`src/rtl/bram_arbiter_pkg.sv`:
```
// Shared constants, types and helpers for the N:1 BRAM arbiter.
package bram_arb_pkg;

    localparam int ARB_RR    = 0;
    localparam int ARB_FIXED = 1;

    // Widest requester index the read pipeline has to carry (N_PORTS <= 16).
    localparam int IDX_W_MAX = 4;

    function automatic int clog2(input int value);
        int result;
        result = 0;
        for (int v = value - 1; v > 0; v = v >> 1) begin
            result++;
        end
        return result;
    endfunction

    typedef struct packed {
        logic                 valid;
        logic [IDX_W_MAX-1:0] idx;
    } rd_entry_t;

endpackage

```
`src/rtl/bram_arbiter_rr_arbiter.sv`:
```
// Combinational winner selection: rotating-priority or lowest-index-first,
// restricted to the ports allowed by lock_mask.
module rr_arbiter
    import bram_arb_pkg::*;
#(
    parameter int N_PORTS = 4,
    parameter int IDX_W   = clog2(N_PORTS)
) (
    input  logic [N_PORTS-1:0] req,
    input  logic [IDX_W-1:0]   ptr,
    input  logic               fixed_mode,
    input  logic [N_PORTS-1:0] lock_mask,
    output logic [N_PORTS-1:0] gnt,
    output logic [IDX_W-1:0]   gnt_idx
);

    logic [N_PORTS-1:0] eligible;
    logic [IDX_W-1:0]   start;

    assign eligible = req & lock_mask;
    assign start    = fixed_mode ? '0 : ptr;

    // Walk every port once from start; the wrap is an explicit compare so
    // non-power-of-two port counts work.
    always_comb begin
        logic [IDX_W-1:0] pos;
        logic             found;
        pos     = start;
        found   = 1'b0;
        gnt     = '0;
        gnt_idx = '0;
        for (int k = 0; k < N_PORTS; k++) begin
            if (!found && eligible[pos]) begin
                found   = 1'b1;
                gnt_idx = pos;
            end
            pos = (pos == IDX_W'(N_PORTS - 1)) ? '0 : pos + 1'b1;
        end
        if (found) begin
            gnt[gnt_idx] = 1'b1;
        end
    end

endmodule

```
`src/rtl/bram_arbiter.sv`:
```
// N-port to 1-port BRAM arbiter with same-cycle grant, bounded burst lock and
// per-requester read-data return tracked through the BRAM read latency.
module bram_arbiter
    import bram_arb_pkg::*;
#(
    parameter int ADDR_WIDTH = 32,
    parameter int DATA_WIDTH = 32,
    parameter int WEN_WIDTH  = (DATA_WIDTH + 7) / 8,
    parameter int N_PORTS    = 4,
    parameter int RD_LATENCY = 1,
    parameter int ARB_MODE   = ARB_RR,
    parameter int MAX_LOCK   = 16
) (
    input  logic                            Clk,
    input  logic                            Rst,
    input  logic [N_PORTS*ADDR_WIDTH-1:0]   P_Addr,
    input  logic [N_PORTS-1:0]              P_EN,
    input  logic [N_PORTS*DATA_WIDTH-1:0]   P_Din,
    input  logic [N_PORTS*WEN_WIDTH-1:0]    P_WEN,
    input  logic [N_PORTS-1:0]              P_Lock,
    output logic [N_PORTS-1:0]              P_Gnt,
    output logic [N_PORTS*DATA_WIDTH-1:0]   P_Dout,
    output logic [N_PORTS-1:0]              P_Dout_Valid,
    output logic [ADDR_WIDTH-1:0]           O_Addr,
    output logic                            O_EN,
    output logic [DATA_WIDTH-1:0]           O_Din,
    input  logic [DATA_WIDTH-1:0]           O_Dout,
    output logic [WEN_WIDTH-1:0]            O_WEN,
    output logic                            O_Clk,
    output logic                            O_Rst
);

    localparam int IDX_W = clog2(N_PORTS);

    typedef enum logic {IDLE, LOCKED} lock_state_t;

    lock_state_t        state_reg;
    logic [IDX_W-1:0]   rr_ptr_reg;
    logic [IDX_W-1:0]   lock_idx_reg;
    logic [7:0]         lock_cnt_reg;
    rd_entry_t          rd_pipe_reg [RD_LATENCY];

    logic [N_PORTS-1:0] req;
    logic [N_PORTS-1:0] lock_mask;
    logic [N_PORTS-1:0] gnt;
    logic [IDX_W-1:0]   g;
    logic [IDX_W-1:0]   ptr_next;
    logic               any_gnt;
    logic               is_read;
    logic               lock_done;
    rd_entry_t          tail;

    // Requests are masked during reset so nothing is granted or queued.
    assign req       = Rst ? '0 : P_EN;
    assign lock_mask = (state_reg == LOCKED)
                     ? ({{(N_PORTS-1){1'b0}}, 1'b1} << lock_idx_reg) : '1;

    rr_arbiter #(
        .N_PORTS (N_PORTS),
        .IDX_W   (IDX_W)
    ) u_arb (
        .req        (req),
        .ptr        (rr_ptr_reg),
        .fixed_mode (ARB_MODE == ARB_FIXED),
        .lock_mask  (lock_mask),
        .gnt        (gnt),
        .gnt_idx    (g)
    );

    assign any_gnt   = |gnt;
    assign P_Gnt     = gnt;
    assign O_EN      = any_gnt;
    assign O_Addr    = any_gnt ? P_Addr[g*ADDR_WIDTH +: ADDR_WIDTH] : '0;
    assign O_Din     = any_gnt ? P_Din[g*DATA_WIDTH +: DATA_WIDTH] : '0;
    assign O_WEN     = any_gnt ? P_WEN[g*WEN_WIDTH +: WEN_WIDTH] : '0;
    assign is_read   = any_gnt && (O_WEN == '0);
    assign ptr_next  = (g == IDX_W'(N_PORTS - 1)) ? '0 : g + 1'b1;
    assign lock_done = ({1'b0, lock_cnt_reg} + 9'd1) >= 9'(MAX_LOCK);
    assign O_Clk     = Clk;
    assign O_Rst     = Rst;

    always_ff @(posedge Clk) begin
        if (Rst) begin
            state_reg    <= IDLE;
            rr_ptr_reg   <= '0;
            lock_idx_reg <= '0;
            lock_cnt_reg <= '0;
        end else if (any_gnt) begin
            case (state_reg)
                IDLE: begin
                    // A single-grant lock budget would release immediately.
                    if (P_Lock[g] && MAX_LOCK > 1) begin
                        state_reg    <= LOCKED;
                        lock_idx_reg <= g;
                        lock_cnt_reg <= 8'd1;
                    end else begin
                        rr_ptr_reg <= ptr_next;
                    end
                end
                LOCKED: begin
                    if (!P_Lock[g]) begin
                        state_reg  <= IDLE;
                        rr_ptr_reg <= ptr_next;
                    end else begin
                        lock_cnt_reg <= lock_cnt_reg + 8'd1;
                        if (lock_done) begin
                            state_reg  <= IDLE;
                            rr_ptr_reg <= ptr_next;
                        end
                    end
                end
                default: state_reg <= IDLE;
            endcase
        end
    end

    always_ff @(posedge Clk) begin
        if (Rst) begin
            for (int i = 0; i < RD_LATENCY; i++) begin
                rd_pipe_reg[i] <= '0;
            end
        end else begin
            rd_pipe_reg[0] <= '{valid: is_read, idx: IDX_W_MAX'(g)};
            for (int i = 1; i < RD_LATENCY; i++) begin
                rd_pipe_reg[i] <= rd_pipe_reg[i-1];
            end
        end
    end

    assign tail = rd_pipe_reg[RD_LATENCY-1];

    for (genvar gi = 0; gi < N_PORTS; gi++) begin : g_ret
        assign P_Dout_Valid[gi] = !Rst && tail.valid && (tail.idx == IDX_W_MAX'(gi));
        assign P_Dout[gi*DATA_WIDTH +: DATA_WIDTH] = P_Dout_Valid[gi] ? O_Dout : '0;
    end

endmodule

```
`config.mk`:
```
export PLATFORM = ihp-sg13g2
export DESIGN_NAME = bram_arbiter
export DESIGN_NICKNAME = d
export VERILOG_FILES = /design/src/rtl/bram_arbiter_pkg.sv /design/src/rtl/bram_arbiter_rr_arbiter.sv /design/src/rtl/bram_arbiter.sv
export SDC_FILE = /design/constraint.sdc
export NUM_CORES = 1
export LEC_CHECK = 0
export BUFFER_PORTS_ARGS = -buffer_cell sg13g2_buf_2
export CAP_MARGIN = 20
export CORE_AREA = 18 18 162 165
export DETAILED_ROUTE_END_ITERATION = 7
export DIE_AREA = 0 0 180 183
export PLACE_DENSITY = 0.76
export SETUP_SLACK_MARGIN = 0.1
export SLEW_MARGIN = 40
export SYNTH_ARGS = -nofsm -noshare
export SYNTH_HDL_FRONTEND = slang
export SYNTH_SLANG_ARGS = --single-unit
export TNS_END_PERCENT = 1
```
`constraint.sdc`:
```
create_clock -name Clk -period 2.5 [get_ports Clk]
set_input_delay 0 -clock Clk [delete_from_list [all_inputs] [get_ports Clk]]
set_output_delay 0 -clock Clk [all_outputs]
set_load 0.05 [all_outputs]
```
==> results.json <==
{
  "status": "finished clean",
  "fin_util_pct": 57.5,
  "final_common_cell": "buf_2",
  "dp_slack_ns": 0.368,
  "drv_cap": 0,
  "avgViaCountPerCell": 5.52,
  "cp_top_family": "buffers and inverters",
  "detail-route-antenna-nets": 0,
  "path_clk_slew_ns": 0.03,
  "tns_ns": 0,
  "finalSetupViolCount": 0,
  "p_leak_nw": 637,
  "drt-wirelength-per-cell_um": 35.7,
  "largest_register_ffs": 8,
  "crit_chain": "o21ai_1, and3_1, a221oi_1, buf_4, buf_8, buf_1, mux4_1, and2_1, buf_2",
  "final_cell_mix": "buf_2 (528), and2_1 (203), mux4_1 (70)",
  "finalCritPeriodShare_pct": 86.4,
  "setup_ws_ns": 0.340,
  "p_per_area_nw_per_um2": 257,
  "hold_depth": 4,
  "antenna_found_initial": 0,
  "endpoint_kind": "output port",
  "grt_setup_unrepaired": "false",
  "drt_pass1_iterations": 5,
  "cts_tree": "done",
  "yosysWarnings": 1,
  "drv_fanout": 0,
  "ctsResizeCount": 0,
  "ir_worst_vdd_uv": 4510,
  "r2r-start": "state_reg",
  "syn_inst": 450,
  "first_global_vias": 5741,
  "synth_cell_types": 30,
  "cts-root-buf": "buf_8",
  "gp_congestion": 0.754,
  "placedCellCount": 1005,
  "synth_seq_cells": 16,
  "area_growth_syn_to_layout_pct": 73.1,
  "worst-r2r-cell-count": 7,
  "cts_setup_buffers": 0,
  "relSlewSlack_pct": 81.1,
  "grt_pass1_wl_mm": 49.9,
  "htreeDepth": 2,
  "cts_buffers": 5,
  "slew_violations": 0,
  "tightest_slew_ns": 0.474,
  "grt_use_total_pct": 14.0,
  "clkLatencyLatePin_ns": 0.14,
  "hold_buffers": 0,
  "insertedDiodeCount": 0,
  "holdWs_ns": 0.218,
  "post-dp-hpwl_mm": 33.0,
  "max_freq_ghz": 0.463,
  "crit_arrival_ns": 2.16,
  "die-area_um2": 32900,
  "core_area_um2": 20600,
  "yosysSeqAreaShare_pct": 11.4,
  "wirelength_mm": 36.2,
  "hp-class": "input pin to flop",
  "placed_area_um2": 11700,
  "worstHoldEndpoint": "rd_pipe_reg[0][2]",
  "final_area_um2": 11900,
  "tap_cells": 0,
  "worstReg2RegEnd": "rr_ptr_reg[1]",
  "crit_path_max_incr_delay_ns": 0.42,
  "syn_avg_cell_area_um2": 15.2,
  "holdCritStartpoint": "P_WEN[10]",
  "worst-path-buf-inv": 4,
  "slowest_stage": "a221oi_1",
  "worst-path-max-fanout": 8,
  "finalNonFillerCells": 1015,
  "die_h_um": 183,
  "clockBufferDepth": 2,
  "totalPowerFinal_mw": 3.04,
  "vias": 5600,
  "netlist_area_um2": 6850,
  "portBuffers": 520,
  "layout.nets": 1328,
  "r2r_slack_ns": 0.42,
  "drt_iter0_markers": 467,
  "critPathLaunchType": "flop",
  "fin_crit_ns": 2.16,
  "overflow": 0,
  "rows": 38,
  "chipWidth_um": 180,
  "critPathKind": "flop to output port",
  "route.detailed.drc": 0,
  "dominantRegCellSynth": "dfrbpq_1",
  "finClkSkew_ns": 0.00266,
  "initial_core_util_pct": 33.2,
  "ioPinCount": 521,
  "required_ns": 2.50,
  "drive_above_1_share_pct": 53.1,
  "final_hold_viol_count": 0,
  "grt_start_max_net_pins": 9
}
[cell families (layout without fill, tap and decap cells)]
group / after synthesis / count (layout) / share of synthesized area (%)
AND/OR/NAND/NOR: 273 / 273 / 36.3
AO/OA/AOI/OAI: 24 / 24 / 3.39
flip-flops: 16 / 16 / 11.4
buffers and inverters: 62 / 612 / 8.74
multiplexers: 74 / 74 / 40.0
other: 1 / 16 / 0.106
[power breakdown]
part           internal (mW)  total [mW]  switching, mW
Clock                  0.159       0.268          0.108
Sequential             0.399       0.426         0.0276
Combinational           1.11        2.35           1.24
Total                   1.67        3.04           1.37
[tightest hold or removal path, stage by stage]
cell    delay [ns]
buf_2         0.05
mux4_1        0.16
nor4_1        0.05
and2_1        0.07
[cell type report]
cell class / instances / area (µm²)
Clock buffer: 6 / 127
Clock inverter: 3 / 16.3
Fill cell: 1199 / 8760
Inverter: 13 / 85.3
Multi-Input combinational cell: 371 / 5460
Sequential cell: 16 / 784
Tie cell: 16 / 116
Timing Repair Buffer: 590 / 5270
[metal layers]
metal	routed length (µm)	global-route usage, %
Metal3	17300	23.3
Metal5	25	0.0315
Metal2	17400	33.4
Metal4	1500	0.413
[Yosys cell counts, types with 3 or more instances]
cell type / count / share of area, %
buf_4: 8 / 1.7
and2_1: 203 / 27
nand2b_1: 3 / 0.40
mux4_1: 70 / 39
nor2_1: 9 / 0.95
mux2_1: 4 / 1.1
nand2_1: 12 / 1.3
nand4_1: 8 / 1.3
nor4_1: 5 / 0.79
nor3_1: 11 / 1.5
buf_2: 10 / 1.3
buf_8: 5 / 1.7
inv_1: 11 / 0.87
o21ai_1: 13 / 1.7
nand3_1: 6 / 0.79
dfrbpq_1: 16 / 11
a21oi_1: 7 / 0.93
buf_1: 26 / 2.8
nor2b_1: 8 / 1.1
[worst max-delay path by stage]
stage	from	endpoint	slack (ns)	cells past startpoint
after floorplan	state_reg	rr_ptr_reg[1]	0.90	10
final	state_reg	O_Din[3]	0.34	9
after detailed placement	state_reg	O_Din[25]	0.37	9
after global placement	state_reg	O_Din[25]	0.44	9
after CTS	state_reg	O_Din[25]	0.21	9
after global routing	state_reg	O_Addr[9]	0.15	10
Note: power is estimated with default switching activity, not from simulation.
